$ cat config.mk
export PLATFORM = ihp-sg13g2
export DESIGN_NAME = wishbone_pwm
export DESIGN_NICKNAME = d
export VERILOG_FILES = /design/src/rtl/wishbone_pwm.sv
export SDC_FILE = /design/constraint.sdc
export NUM_CORES = 1
export LEC_CHECK = 0
export ABC_AREA = 1
export BUFFER_PORTS_ARGS = -buffer_cell sg13g2_buf_1
export CORE_MARGIN = 35
export CORE_UTILIZATION = 30
export DETAILED_ROUTE_END_ITERATION = 7
export GPL_TIMING_DRIVEN = 0
export PLACE_DENSITY = 0.61
export SLEW_MARGIN = 40
export SYNTH_ARGS = -nofsm -noshare
export SYNTH_HDL_FRONTEND = slang
export SYNTH_SLANG_ARGS = --single-unit
$ cat constraint.sdc
create_clock -name wb_clk_i -period 1.75 [get_ports wb_clk_i]
set_input_delay 0.2625 -clock wb_clk_i [delete_from_list [all_inputs] [get_ports wb_clk_i]]
set_output_delay 0.2625 -clock wb_clk_i [all_outputs]
set_load 0.02 [all_outputs]
$ cat src/rtl/wishbone_pwm.sv
// Wishbone-slave PWM generator with double-buffered PERIOD/DUTY.
// New period/duty values are picked up only at a counter wrap, or continuously while disabled.
module wishbone_pwm #(
  parameter logic [31:0] BASE_ADDR = 32'h3000_0010,
  parameter int unsigned WIDTH     = 16
) (
  input  logic        wb_clk_i,
  input  logic        wb_rst_n_i,
  input  logic        wbs_stb_i,
  input  logic        wbs_cyc_i,
  input  logic        wbs_we_i,
  input  logic [3:0]  wbs_sel_i,
  input  logic [31:0] wbs_dat_i,
  input  logic [31:0] wbs_adr_i,
  output logic        wbs_ack_o,
  output logic [31:0] wbs_dat_o,
  input  logic        en_i,
  output logic        pwm_o,
  output logic        period_done_o
);

  logic             hit, acc;
  logic [1:0]       reg_sel;
  logic [WIDTH-1:0] period_q, duty_q, period_d, duty_d;
  logic [WIDTH-1:0] period_sh_q, duty_sh_q, cnt_q;
  logic [31:0]      period_ext, duty_ext, rd_data;

  assign hit     = wbs_stb_i & wbs_cyc_i & (wbs_adr_i[31:4] == BASE_ADDR[31:4]);
  assign acc     = hit & ~wbs_ack_o;
  assign reg_sel = wbs_adr_i[3:2];

  // Byte-lane merge of write data into the zero-extended current register value.
  function automatic logic [31:0] lane_merge(input logic [31:0] old_val,
                                             input logic [31:0] wdat,
                                             input logic [3:0]  sel);
    logic [31:0] res;
    res = old_val;
    for (int n = 0; n < 4; n++) begin
      if (sel[n]) res[8*n +: 8] = wdat[8*n +: 8];
    end
    return res;
  endfunction

  always_comb begin
    period_ext = 32'(period_q);
    duty_ext   = 32'(duty_q);
    period_d   = period_q;
    duty_d     = duty_q;
    if (acc && wbs_we_i) begin
      if (reg_sel == 2'd0) period_d = WIDTH'(lane_merge(period_ext, wbs_dat_i, wbs_sel_i));
      if (reg_sel == 2'd1) duty_d   = WIDTH'(lane_merge(duty_ext, wbs_dat_i, wbs_sel_i));
    end
  end

  always_comb begin
    rd_data = '0;
    unique case (reg_sel)
      2'd0: rd_data = period_ext;
      2'd1: rd_data = duty_ext;
      2'd2: rd_data = 32'(cnt_q);
      2'd3: rd_data = {30'b0, pwm_o, en_i};
    endcase
  end

  always_ff @(posedge wb_clk_i or negedge wb_rst_n_i) begin
    if (!wb_rst_n_i) begin
      wbs_ack_o <= 1'b0;
      wbs_dat_o <= '0;
      period_q  <= '0;
      duty_q    <= '0;
    end else begin
      wbs_ack_o <= acc;
      if (acc) wbs_dat_o <= rd_data;
      period_q  <= period_d;
      duty_q    <= duty_d;
    end
  end

  // Shadows load from the pre-write register value, so a write landing on a wrap waits a period.
  always_ff @(posedge wb_clk_i or negedge wb_rst_n_i) begin
    if (!wb_rst_n_i) begin
      cnt_q         <= '0;
      period_sh_q   <= '0;
      duty_sh_q     <= '0;
      pwm_o         <= 1'b0;
      period_done_o <= 1'b0;
    end else if (!en_i) begin
      cnt_q         <= '0;
      period_sh_q   <= period_q;
      duty_sh_q     <= duty_q;
      pwm_o         <= 1'b0;
      period_done_o <= 1'b0;
    end else begin
      pwm_o <= (cnt_q < duty_sh_q);
      if (cnt_q == period_sh_q) begin
        cnt_q         <= '0;
        period_sh_q   <= period_q;
        duty_sh_q     <= duty_q;
        period_done_o <= 1'b1;
      end else begin
        cnt_q         <= cnt_q + WIDTH'(1);
        period_done_o <= 1'b0;
      end
    end
  end

endmodule

* Yosys cells after proc, flatten, opt, wreduce, memory -nomap -nowiden *
Index checks and enable logic that the tools add are counted.

cells by class
  add/subtract/negate cells = 1
  $lt $le $gt $ge = 1
  eq/ne operators = 6
  muxes and demuxes = 10
  bitwise operators = 4
  reductions and logical operators = 6

operator list
  operator                                                                  count
  32-bit one-hot mux with 4 select lines                                    1
  16-bit 2-to-1 mux                                                         6
  28-bit by 26-bit == test with 1-bit output (second input constant)        1
  16-bit by 1-bit adder with 16-bit output (second input constant)          1
  16-bit == test                                                            1
  16-bit less-than comparator                                               1
  3-bit AND reduction                                                       4
  2-bit == test (second input constant)                                     2
  1-bit bitwise AND                                                         3
  1-bit 2-to-1 mux                                                          3
  2-bit by 1-bit == test with 1-bit output (second input constant)          1
  2-bit logical NOT                                                         1
  2-bit by 1-bit inequality test with 1-bit output (second input constant)  1
  1-bit logical AND                                                         1
  1-bit inverter                                                            1

storage, ports and cells
  bits in registers = 115

* Logic depth before layout (Yosys ltp) *
Gate-level depths: netlist of run 1.

  depth in word-level cells = 5
  depth in mapped cells = 12
  gate-level depth less buffers = 11

* Worst setup path after synthesis of run 1 *
Ideal clock, no wire load.

  path kind = register to register
  start point = reg cnt_q[1]
  end point = reg cnt_q[15]
  data arrival time = 1270 ps
  required time = 1631 ps
  slack = 361 ps
  stages on the path, launching flop included = 11
  path buffers = 1
  period minus slack after synthesis = 1389 ps
  cell sequence = dfrbpq_1 buf_16 nand2_2 nor3_2 nand4_1 nor3_2 nand4_1 nor3_2 nand2_2 nand2_2 nor2b_2

between the ends
  longest elaborated chain between the ends = 3

RTL lines
  element                                                                     line     source
  start: declaration                                                          25       logic [WIDTH-1:0] period_sh_q, duty_sh_q, cnt_q;
  start signal: assignment                                                    101      cnt_q <= cnt_q + WIDTH'(1);
  16-bit by 1-bit adder with 16-bit output or 16-bit == test (tied branches)  101, 95
  16-bit 2-to-1 mux *                                                         95       if (cnt_q == period_sh_q) begin
  16-bit 2-to-1 mux *                                                         87       end else if (!en_i) begin

Every way passes the cells marked *; elsewhere a longest branch is shown, timed or not.
A chain may end at the register's enable or synchronous reset.

* Worst setup path after layout of run 1 *
  start point = reg cnt_q[0]
  end point = reg cnt_q[15]

Same word-level chain as after synthesis.

==> qor.csv, run 1 <==
stage,metric,value,unit
detailed_routing,wl_per_cell,30.0,um
floorplan,tap_cells,0,
min_path,hold_path_depth,3,
worst_setup_path,critPathMaxFanout,6,
worst_setup_path,critPathArrivalTime,1.83,ns
worst_setup_path,max_stage_delay,0.24,ns
grt,grt_max_degree,17,
yosys,synth_area_leader_cell,dfrbpq_1,
clock_tree,numCtsBuffers,17,
power,p_total,6.04,mW
run,cap_violations,0,
detailed_routing,dr.first_iter.drc_count,182,
finish,final_cells,692,
worst_setup_path,crit_required,1.93,ns
clock_tree,clk_pin_slew,0.03,ns
detailed_routing,metal3_length,9.78,mm
yosys,synth.avg_cell_area,16.2,um^2
clock_tree,cts_sinks,99,
yosys,synthesis.area,8590,um^2
timing,fmax,606,MHz
worst_setup_path,endpoint_kind,flop,
detailed_routing,via_count,3996,
floorplan,num_rows,44,
timing,rsz0062_at_grt,true,
detailed_routing,routed_via_density,5.77,
placed_design,dp_hpwl,16.8,mm
power,p_per_area,581,nW/um^2
timing,worstMarginPinSlew,0.357,ns
min_path,hold_path.class,in -> reg,
yosys,synth_top_area_share,56.4,%
placed_design,post-place-cells,652,
min_path,min_to,period_q[13]$_DFFE_PN0P_,
yosys,ys_seq_elements,99,
worst_setup_path,path_cells,"buf_8, nand2_2, nor3_2, nand4_1, buf_2, nor3_2, nand4_1, nor3_2, nand2_2, nand2_2, nor2b_2",
detailed_routing,wl_metal2,10.7,mm
timing,timing_hold_violations_final,0,
clock_tree,ctsRootBufferMaster,buf_8,
yosys,synth_cells,530,
min_path,hp-start,wbs_dat_i[13],
grt,grt_pass1_wl,30.8,mm
clock_tree,htreeDepth,4,
placed_design,io_buffers,72,
detailed_routing,highest_layer,Metal4,
detailed_routing,drt-total-wl,20.7,mm
worst_setup_path,cpMaxStageDelayCell,nand4_1,
floorplan,ios,109,
finish,finalNetCount,755,
floorplan,core,28100,um^2
worst_setup_path,rr_endpoint,cnt_q[15]$_DFF_PN0_,
timing,final.setup.worst_slack,0.0996,ns
timing,drv_fanout,1,
grt,grt_pass1_vias,4250,
timing,final.setup.tns,0,ns
yosys,synth.distinct_cells,27,
detailed_routing,wl_metal4,283,um
timing,slew_violations,0,
timing,finalClockSkew,0.00231,ns
clock_tree,insertion_delay,0.30,ns
floorplan,die_w,239,um
worst_setup_path,start_kind,flop,
detailed_routing,ant_nets,0,
timing,relSlewSlack,85.8,%
clock_tree,cts_tree,done,
run_status,status,"finished, violations left",
grt,grt_usage,4.81,%
worst_setup_path,reg2reg_depth,11,
floorplan,die-area,57200,um^2
finish,synthToLayoutAreaGrowth,21.1,%
grt,grt_overflow_total,0,
timing,finalSetupViolations,0,
worst_setup_path,crit_type,reg -> reg,
placed_design,place_congestion,0.536,
detailed_routing,drc_errors,0,
finish,diodes,0,
run_status,violations,fanout limit,
yosys,ys_seq_area_share,56.4,%
timing,finalCriticalPeriod,1.65,ns
timing,fin_crit_sh,94.3,%
clock_tree,postCtsHoldBufs,0,
grt,antenna_found_initial,0,
worst_setup_path,ff2ff_setup_slack,0.1,ns
floorplan,start_util,30.6,%
floorplan,die_y,239,um
detailed_routing,dr.pass1.iters,4,
power,leakagePower,1150,nW
yosys,synth_area_leaders,"dfrbpq_1, o21ai_1, nand2_1",
worst_setup_path,reg2reg_from,cnt_q[0]$_DFF_PN0_,
clock_tree,cts_buffer_depth,2,
power,vdd_drop_max,0.00726,V
yosys,yosysWarningCount,1,
finish,drive_above_1_share,7.08,%
placed_design,dp_slack,-0.323,ns
==> logic make-up after synthesis <==
family	synth area share [%]
flops	56.4
mux	2.11
simple gates	18.0
other cells	0.0844
xor+xnor	2.03
buf+inv	8.82
compound gates	12.6
==> worst max-delay path by stage <==
stage | start | to | slack (ns) | cells past startpoint
2_1_floorplan | cnt_q[1]$_DFF_PN0_ | cnt_q[15]$_DFF_PN0_ | 0.36 | 10
6_report | cnt_q[0]$_DFF_PN0_ | cnt_q[15]$_DFF_PN0_ | 0.1 | 11
3_5_place_dp | cnt_q[6]$_DFF_PN0_ | period_sh_q[3]$_DFFE_PN0P_ | -0.32 | 12
3_3_place_gp | wb_rst_n_i | duty_q[10]$_DFFE_PN0P_ | -1.18 | 1
5_1_grt | cnt_q[0]$_DFF_PN0_ | cnt_q[15]$_DFF_PN0_ | -0.03 | 11
4_1_cts | wbs_ack_o$_DFF_PN0_ | duty_q[12]$_DFFE_PN0P_ | 0.006 | 10
==> state kept, by name, summed over array words and instances (netlist names) <==
name	flops
cnt_q	16
duty_q	16
duty_sh_q	16
period_q	16
period_sh_q	16
wbs_dat_o	16
period_done_o	1
pwm_o	1
wbs_ack_o	1
==> through the flow <==
stage                     hold WS (ns)  util [%]  area, um^2
after CTS                        0.135      36.7       10300
after detailed placement         0.281      33.7        9480
final                            0.151      37.0       10400
after global placement           0.277      32.8        9230
after global routing             0.142      37.0       10400
after floorplan                  0.268         -        8700
==> repair_timing <==
item	in CTS	in global routing
endpoints found under the setup margin	29	51
gates resized for setup	7	10
pin swaps	0	11
setup buffers	0	15
endpoints found under the hold margin	0	0
==> critical path, delay by kind of cell (launching register included) <==
| family | cells | cell delay, ns |
|---|---|---|
| and+or+nand+nor | 9 | 1.16 |
| DFF | 1 | 0.19 |
| buffers and inverters | 2 | 0.20 |
==> power breakdown <==
part / switching [mW] / internal, mW
Sequential: 0.0224 / 3.14
Combinational: 0.484 / 0.309
Clock: 0.699 / 1.39
Total: 1.21 / 4.83
==> area by class of cell <==
cell class	count	area, um^2
sequential	99	4850
clock buffer	17	749
inverter	66	363
timing repair buffer	122	920
buffer	40	327
clock inverter	13	70.8
tie	16	116
multi-input combinational	319	3010
fill	1804	17700
==> cell usage in the layout, fill, tap and decap left out, types with 9 or more instances in the layout <==
cell and count:
a221oi_1 17, a22oi_1 9, buf_1 145, buf_16 16
buf_2 13, dfrbpq_1 97, inv_1 77, mux2_1 10
nand2_1 87, nand3_1 9, nor2_1 44, nor3_1 17
o21ai_1 73, tielo 16, xor2_1 10
==> cell usage after synthesis <==
cell,count
a21oi_1,8
a221oi_1,17
a22oi_1,9
and2_1,1
buf_1,33
buf_16,1
buf_2,10
buf_8,1
dfrbpq_1,99
inv_1,66
mux2_1,10
nand2_1,87
nand2_2,3
nand2b_1,2
nand3_1,9
nand4_1,8
nor2_1,45
nor2b_1,5
nor2b_2,1
nor3_1,17
nor3_2,3
nor4_1,8
o21ai_1,73
or2_1,1
tielo,1
xnor2_1,2
xor2_1,10
==> layer usage <==
layer / up-vias / global-route usage, %
Metal1: 2117 / -
Metal2: 1825 / 11.2
Metal3: 54 / 8.33
Metal4: 0 / 0
Metal5: - / 0
No activity file was read; power rests on OpenSTA's default activity.
==> run 2, diff against run 1 <==
==> constraint.sdc (replaced) <==
create_clock -name wb_clk_i -period 1.75 [get_ports wb_clk_i]
set_input_delay 0.0875 -clock wb_clk_i [delete_from_list [all_inputs] [get_ports wb_clk_i]]
set_output_delay 0.0875 -clock wb_clk_i [all_outputs]
set_load 0.02 [all_outputs]
==> qor.csv, run 2 (synthesis gave the netlist of run 1 again) <==
stage,metric,value,unit
worst_setup_path,reg2reg_depth,11,
detailed_routing,via_count,4032,
finish,finalNetCount,770,
worst_setup_path,reg2reg_from,cnt_q[0]$_DFF_PN0_,
timing,finalSetupViolations,0,
clock_tree,numCtsBuffers,17,
power,leakagePower,1140,nW
timing,timing_hold_violations_final,0,
timing,finalCriticalPeriod,1.66,ns
finish,layout_common_cells,"buf_1, dfrbpq_1, nand2_1, inv_1, o21ai_1",
floorplan,core,28100,um^2
timing,relSlewSlack,86.4,%
worst_setup_path,crit_type,reg -> reg,
clock_tree,htreeDepth,4,
finish,final_common_cell,buf_1,
floorplan,die-area,57200,um^2
finish,diodes,0,
power,vdd_drop_max,0.00780,V
worst_setup_path,max_stage_delay,0.24,ns
clock_tree,cts_sinks,99,
worst_setup_path,crit_required,1.93,ns
worst_setup_path,crit_buf_inv,2,
min_path,hold_path.class,in -> reg,
detailed_routing,dr.pass1.iters,4,
power,seqPwrFrac,52.2,%
floorplan,die_w,239,um
clock_tree,cts_tree,done,
min_path,hp-start,wbs_dat_i[4],
floorplan,tap_cells,0,
placed_design,post-place-cells,652,
worst_setup_path,endpoint_kind,flop,
grt,antenna_found_initial,0,
worst_setup_path,rr_endpoint,cnt_q[15]$_DFF_PN0_,
power,power_switching,1.20,mW
grt,grt_max_degree,17,
timing,fmax,604,MHz
worst_setup_path,crit_family,simple AND/OR/NAND/NOR gates,
worst_setup_path,critPathArrivalTime,1.83,ns
power,p_per_area,568,nW/um^2
detailed_routing,drc_errors,0,
worst_setup_path,path_cells,"buf_8, nand2_2, nor3_2, nand4_1, buf_2, nor3_2, nand4_1, nor3_2, nand2_2, nand2_2, nor2b_2",
min_path,min_to,duty_q[4]$_DFFE_PN0P_,
worst_setup_path,start_kind,flop,
worst_setup_path,cpMaxStageDelayCell,nand4_1,
clock_tree,ctsRootBufferMaster,buf_8,
min_path,hold_path_depth,3,
timing,holdWs,0.0311,ns
timing,rsz0062_at_grt,true,
clock_tree,insertion_delay,0.29,ns
finish,synthToLayoutAreaGrowth,23.9,%
placed_design,io_buffers,72,
run,cap_violations,0,
grt,grt_overflow_total,0,
clock_tree,clk_pin_slew,0.03,ns
finish,drive_above_1_share,6.93,%
worst_setup_path,ff2ff_setup_slack,0.09,ns
run_status,status,"finished, violations left",
detailed_routing,ant_nets,0,
placed_design,place_congestion,0.536,
floorplan,num_rows,44,
timing,fin_crit_sh,94.6,%
placed_design,dp_hpwl,16.8,mm
detailed_routing,drt-total-wl,20.8,mm
detailed_routing,wl_per_cell,29.4,um
timing,drv_fanout,1,
power,internal-power,4.85,mW
run_status,violations,fanout limit,
floorplan,ios,109,
power,p_total,6.05,mW
floorplan,start_util,30.6,%
timing,slew_violations,0,
grt,grt_usage,4.83,%
power,power_frac_comb,13.3,%
power,p_clk_share,34.5,%
floorplan,die_y,239,um
grt,grt_pass1_vias,4321,
grt,grt_pass1_wl,31.0,mm
clock_tree,cts_buffer_depth,2,
finish,final_cells,707,
timing,finalClockSkew,0.00339,ns
timing,final.setup.tns,0,ns
timing,worstMarginPinSlew,0.341,ns
power,switching_share,19.8,%
detailed_routing,routed_via_density,5.70,
worst_setup_path,critPathMaxFanout,6,
detailed_routing,dr.first_iter.drc_count,161,
## run 2: how the worst max path moves through the flow
stage	startpoint	end	cells past startpoint
finish	cnt_q[0]$_DFF_PN0_	cnt_q[15]$_DFF_PN0_	11
global route	cnt_q[0]$_DFF_PN0_	cnt_q[15]$_DFF_PN0_	11
CTS	wbs_ack_o$_DFF_PN0_	duty_q[12]$_DFFE_PN0P_	10
detailed placement	cnt_q[6]$_DFF_PN0_	period_sh_q[3]$_DFFE_PN0P_	12
global placement	wb_rst_n_i	duty_q[10]$_DFFE_PN0P_	1
floorplan	cnt_q[1]$_DFF_PN0_	cnt_q[15]$_DFF_PN0_	10
## run 2: through the flow
step                      setup slack (ns)  utilization [%]  area, um^2
after floorplan                      0.361                -        8700
after global placement               -1.00             32.8        9230
after detailed placement            -0.323             33.7        9480
after CTS                          0.00617             37.6       10600
after global routing               -0.0325             37.9       10700
final                               0.0950             37.9       10700
## run 2: cell type report
class                   instances  area (um^2)
plain buffers                  40          327
clock buffers                  17          749
clock inverters                13         70.8
fillers                      1782        17400
inverters                      66          363
multi-input cells             319         3010
flip-flops and latches         99         4850
tie cells                      16          116
repair buffers                137         1160
## run 2: timing repair
| action | CTS | global route |
|---|---|---|
| pin swaps | 0 | 11 |
| setup endpoints to repair | 29 | 51 |
| gates resized for setup | 7 | 10 |
| hold buffers | 15 | 0 |
| endpoints found under the hold margin | 29 | 0 |
| setup buffers | 0 | 15 |
## run 2: tightest hold or removal path, cell delays in order
cell,delay [ns]
buf_1,0.05
inv_1,0.07
o21ai_1,0.08
## run 2: metal layers
layer,global-route usage (%),vias up,routed length (um)
Metal1,-,2145,-
Metal3,8.33,51,9770
Metal2,11.2,1836,10600
Metal5,0,-,0
Metal4,0,0,370
## run 2: power groups by stage
stage	combinational, mW	clock (mW)	sequential [mW]
after CTS	0.796	2.12	3.15
after global routing	0.882	2.19	3.16
after detailed placement	0.736	0	3.18
after floorplan	0.414	0	3.19
after global placement	0.661	0	3.20
final	0.807	2.09	3.16
==> run 3, diff against run 2 <==
Clock period 1.75 ns to 2.1 ns, I/O delays scaled along.
==> qor.csv, run 3 (synthesis gave the netlist of run 1 again) <==
stage,metric,value,unit
run_status,status,"finished, violations left",
run_status,violations,fanout limit,
detailed_routing,ant_nets,0,
power,seqPwrFrac,52.6,%
timing,worstMarginPinSlew,0.370,ns
worst_setup_path,critPathMaxFanout,8,
grt,grt_pass1_vias,4300,
clock_tree,ctsRootBufferMaster,buf_8,
clock_tree,cts_tree,done,
floorplan,start_util,30.6,%
min_path,hold_path_depth,3,
clock_tree,htreeDepth,4,
clock_tree,numCtsBuffers,17,
worst_setup_path,crit_type,reg -> reg,
timing,final.setup.tns,0,ns
detailed_routing,drc_errors,0,
min_path,hp-start,wbs_dat_i[7],
clock_tree,clk_pin_slew,0.03,ns
finish,final_common_cell,buf_1,
placed_design,io_buffers,72,
grt,grt_usage,4.81,%
timing,drv_fanout,1,
timing,fin_crit_sh,93.7,%
placed_design,place_congestion,0.536,
grt,antenna_found_initial,0,
detailed_routing,routed_via_density,5.77,
worst_setup_path,reg2reg_depth,12,
floorplan,ios,109,
finish,layout_common_cells,"buf_1, dfrbpq_1, nand2_1, inv_1, o21ai_1",
finish,drive_above_1_share,5.34,%
floorplan,tap_cells,0,
power,power_switching,987,uW
finish,synthToLayoutAreaGrowth,22.0,%
timing,finalClockSkew,0.00646,ns
clock_tree,postCtsSetupBuffers,0,
timing,timing_hold_violations_final,0,
floorplan,die_w,239,um
detailed_routing,wl_per_cell,29.6,um
clock_tree,cts_sinks,99,
timing,fmax,508,MHz
timing,slew_violations,0,
timing,holdWs,0.0253,ns
detailed_routing,dr.first_iter.drc_count,171,
grt,grt_max_degree,17,
worst_setup_path,reg2reg_from,cnt_q[6]$_DFF_PN0_,
timing,relSlewSlack,85.2,%
timing,finalCriticalPeriod,1.97,ns
detailed_routing,via_count,3999,
finish,diodes,0,
floorplan,num_rows,44,
power,p_clk_share,34.8,%
grt,grt_overflow_total,0,
power,p_per_area,476,nW/um^2
worst_setup_path,ff2ff_setup_slack,0.13,ns
worst_setup_path,critPathArrivalTime,2.13,ns
worst_setup_path,rr_endpoint,duty_sh_q[14]$_DFFE_PN0P_,
worst_setup_path,start_kind,flop,
floorplan,die-area,57200,um^2
finish,finalNetCount,756,
min_path,min_to,period_q[7]$_DFFE_PN0P_,
clock_tree,cts_buffer_depth,2,
grt,grt_pass1_wl,30.9,mm
floorplan,die_y,239,um
detailed_routing,dr.pass1.iters,4,
finish,multi_input_area,2980,um^2
timing,finalSetupViolations,0,
power,vdd_drop_max,0.00647,V
timing,rsz0062_at_grt,false,
placed_design,dp_hpwl,16.8,mm
power,switching_share,19.8,%
run,cap_violations,0,
finish,nFillCells,1792,
power,power_frac_comb,12.6,%
floorplan,core,28100,um^2
worst_setup_path,crit_required,2.27,ns
power,internal-power,4.00,mW
min_path,hold_path.class,in -> reg,
finish,regArea,4850,um^2
power,leakagePower,1150,nW
detailed_routing,drt-total-wl,20.5,mm
worst_setup_path,endpoint_kind,flop,
clock_tree,insertion_delay,0.30,ns
==> run 3: cell count changes in the layout (fill, tap and decap cells not counted), sizes merged <==
cell,before,now
dlygate4sd3,15,11
buf,179,169
==> run 3: metrics by stage <==
stage / utilization (%) / worst slack (ns) / cell area, um^2 / cells / total power, mW
after floorplan: - / 0.711 / 8700 / 545 / 3.00
after global placement: 32.8 / -0.672 / 9230 / 617 / 3.21
after detailed placement: 33.7 / 0.0273 / 9480 / 652 / 3.26
after CTS: 37.3 / 0.0147 / 10500 / 693 / 5.02
after global routing: 37.3 / 0.0143 / 10500 / 693 / 5.14
final: 37.3 / 0.133 / 10500 / 693 / 4.99
==> run 3: layout make-up <==
| class | instances | share of cell area [%] |
|---|---|---|
| sequential | 99 | 46.3 |
| timing repair buffer | 118 | 9.14 |
| clock buffer | 17 | 7.15 |
| tie | 16 | 1.11 |
| clock inverter | 13 | 0.675 |
| multi-input combinational | 319 | 28.4 |
| inverter | 66 | 3.43 |
| buffer | 45 | 3.81 |
==> run 3: power groups by stage <==
stage	registers (mW)	logic, mW	clock network, mW
after CTS	2.63	0.627	1.76
after global placement	2.66	0.551	0
after floorplan	2.66	0.345	0
after detailed placement	2.65	0.614	0
final	2.63	0.627	1.74
after global routing	2.63	0.686	1.83
==> run 3: layer usage <==
| metal | wire [um] | up-vias | track usage, % |
|---|---|---|---|
| Metal1 | - | 2120 | - |
| Metal2 | 10400 | 1806 | 11.2 |
| Metal3 | 9710 | 71 | 8.31 |
| Metal4 | 417 | 2 | 0 |
| Metal5 | 24 | - | 0 |
==> run 3: critical path, stage by stage, from the launching register on <==
cell and delay [ns]:
dfrbpq_1 0.16, buf_1 0.14, xor2_1 0.13, nor4_1 0.21
nand4_1 0.13, or2_1 0.14, nand2_1 0.03, buf_2 0.10
buf_2 0.12, buf_2 0.18, buf_1 0.15, buf_1 0.24
o21ai_1 0.10
==> run 3: worst max path at each step <==
stage,start,to,depth (start not counted)
3_5_place_dp,cnt_q[6]$_DFF_PN0_,period_sh_q[3]$_DFFE_PN0P_,12
6_report,cnt_q[6]$_DFF_PN0_,duty_sh_q[14]$_DFFE_PN0P_,12
4_1_cts,cnt_q[6]$_DFF_PN0_,duty_sh_q[14]$_DFFE_PN0P_,12
5_1_grt,cnt_q[6]$_DFF_PN0_,duty_sh_q[14]$_DFFE_PN0P_,12
2_1_floorplan,cnt_q[1]$_DFF_PN0_,cnt_q[15]$_DFF_PN0_,10
3_3_place_gp,wb_rst_n_i,duty_q[10]$_DFFE_PN0P_,1
==> run 3: what timing repair did <==
| item | 4_1_cts | 5_1_grt |
|---|---|---|
| endpoints found under the hold margin | 18 | 0 |
| resized for setup | 0 | 1 |
| setup endpoints to repair | 0 | 12 |
| hold buffers | 11 | 0 |
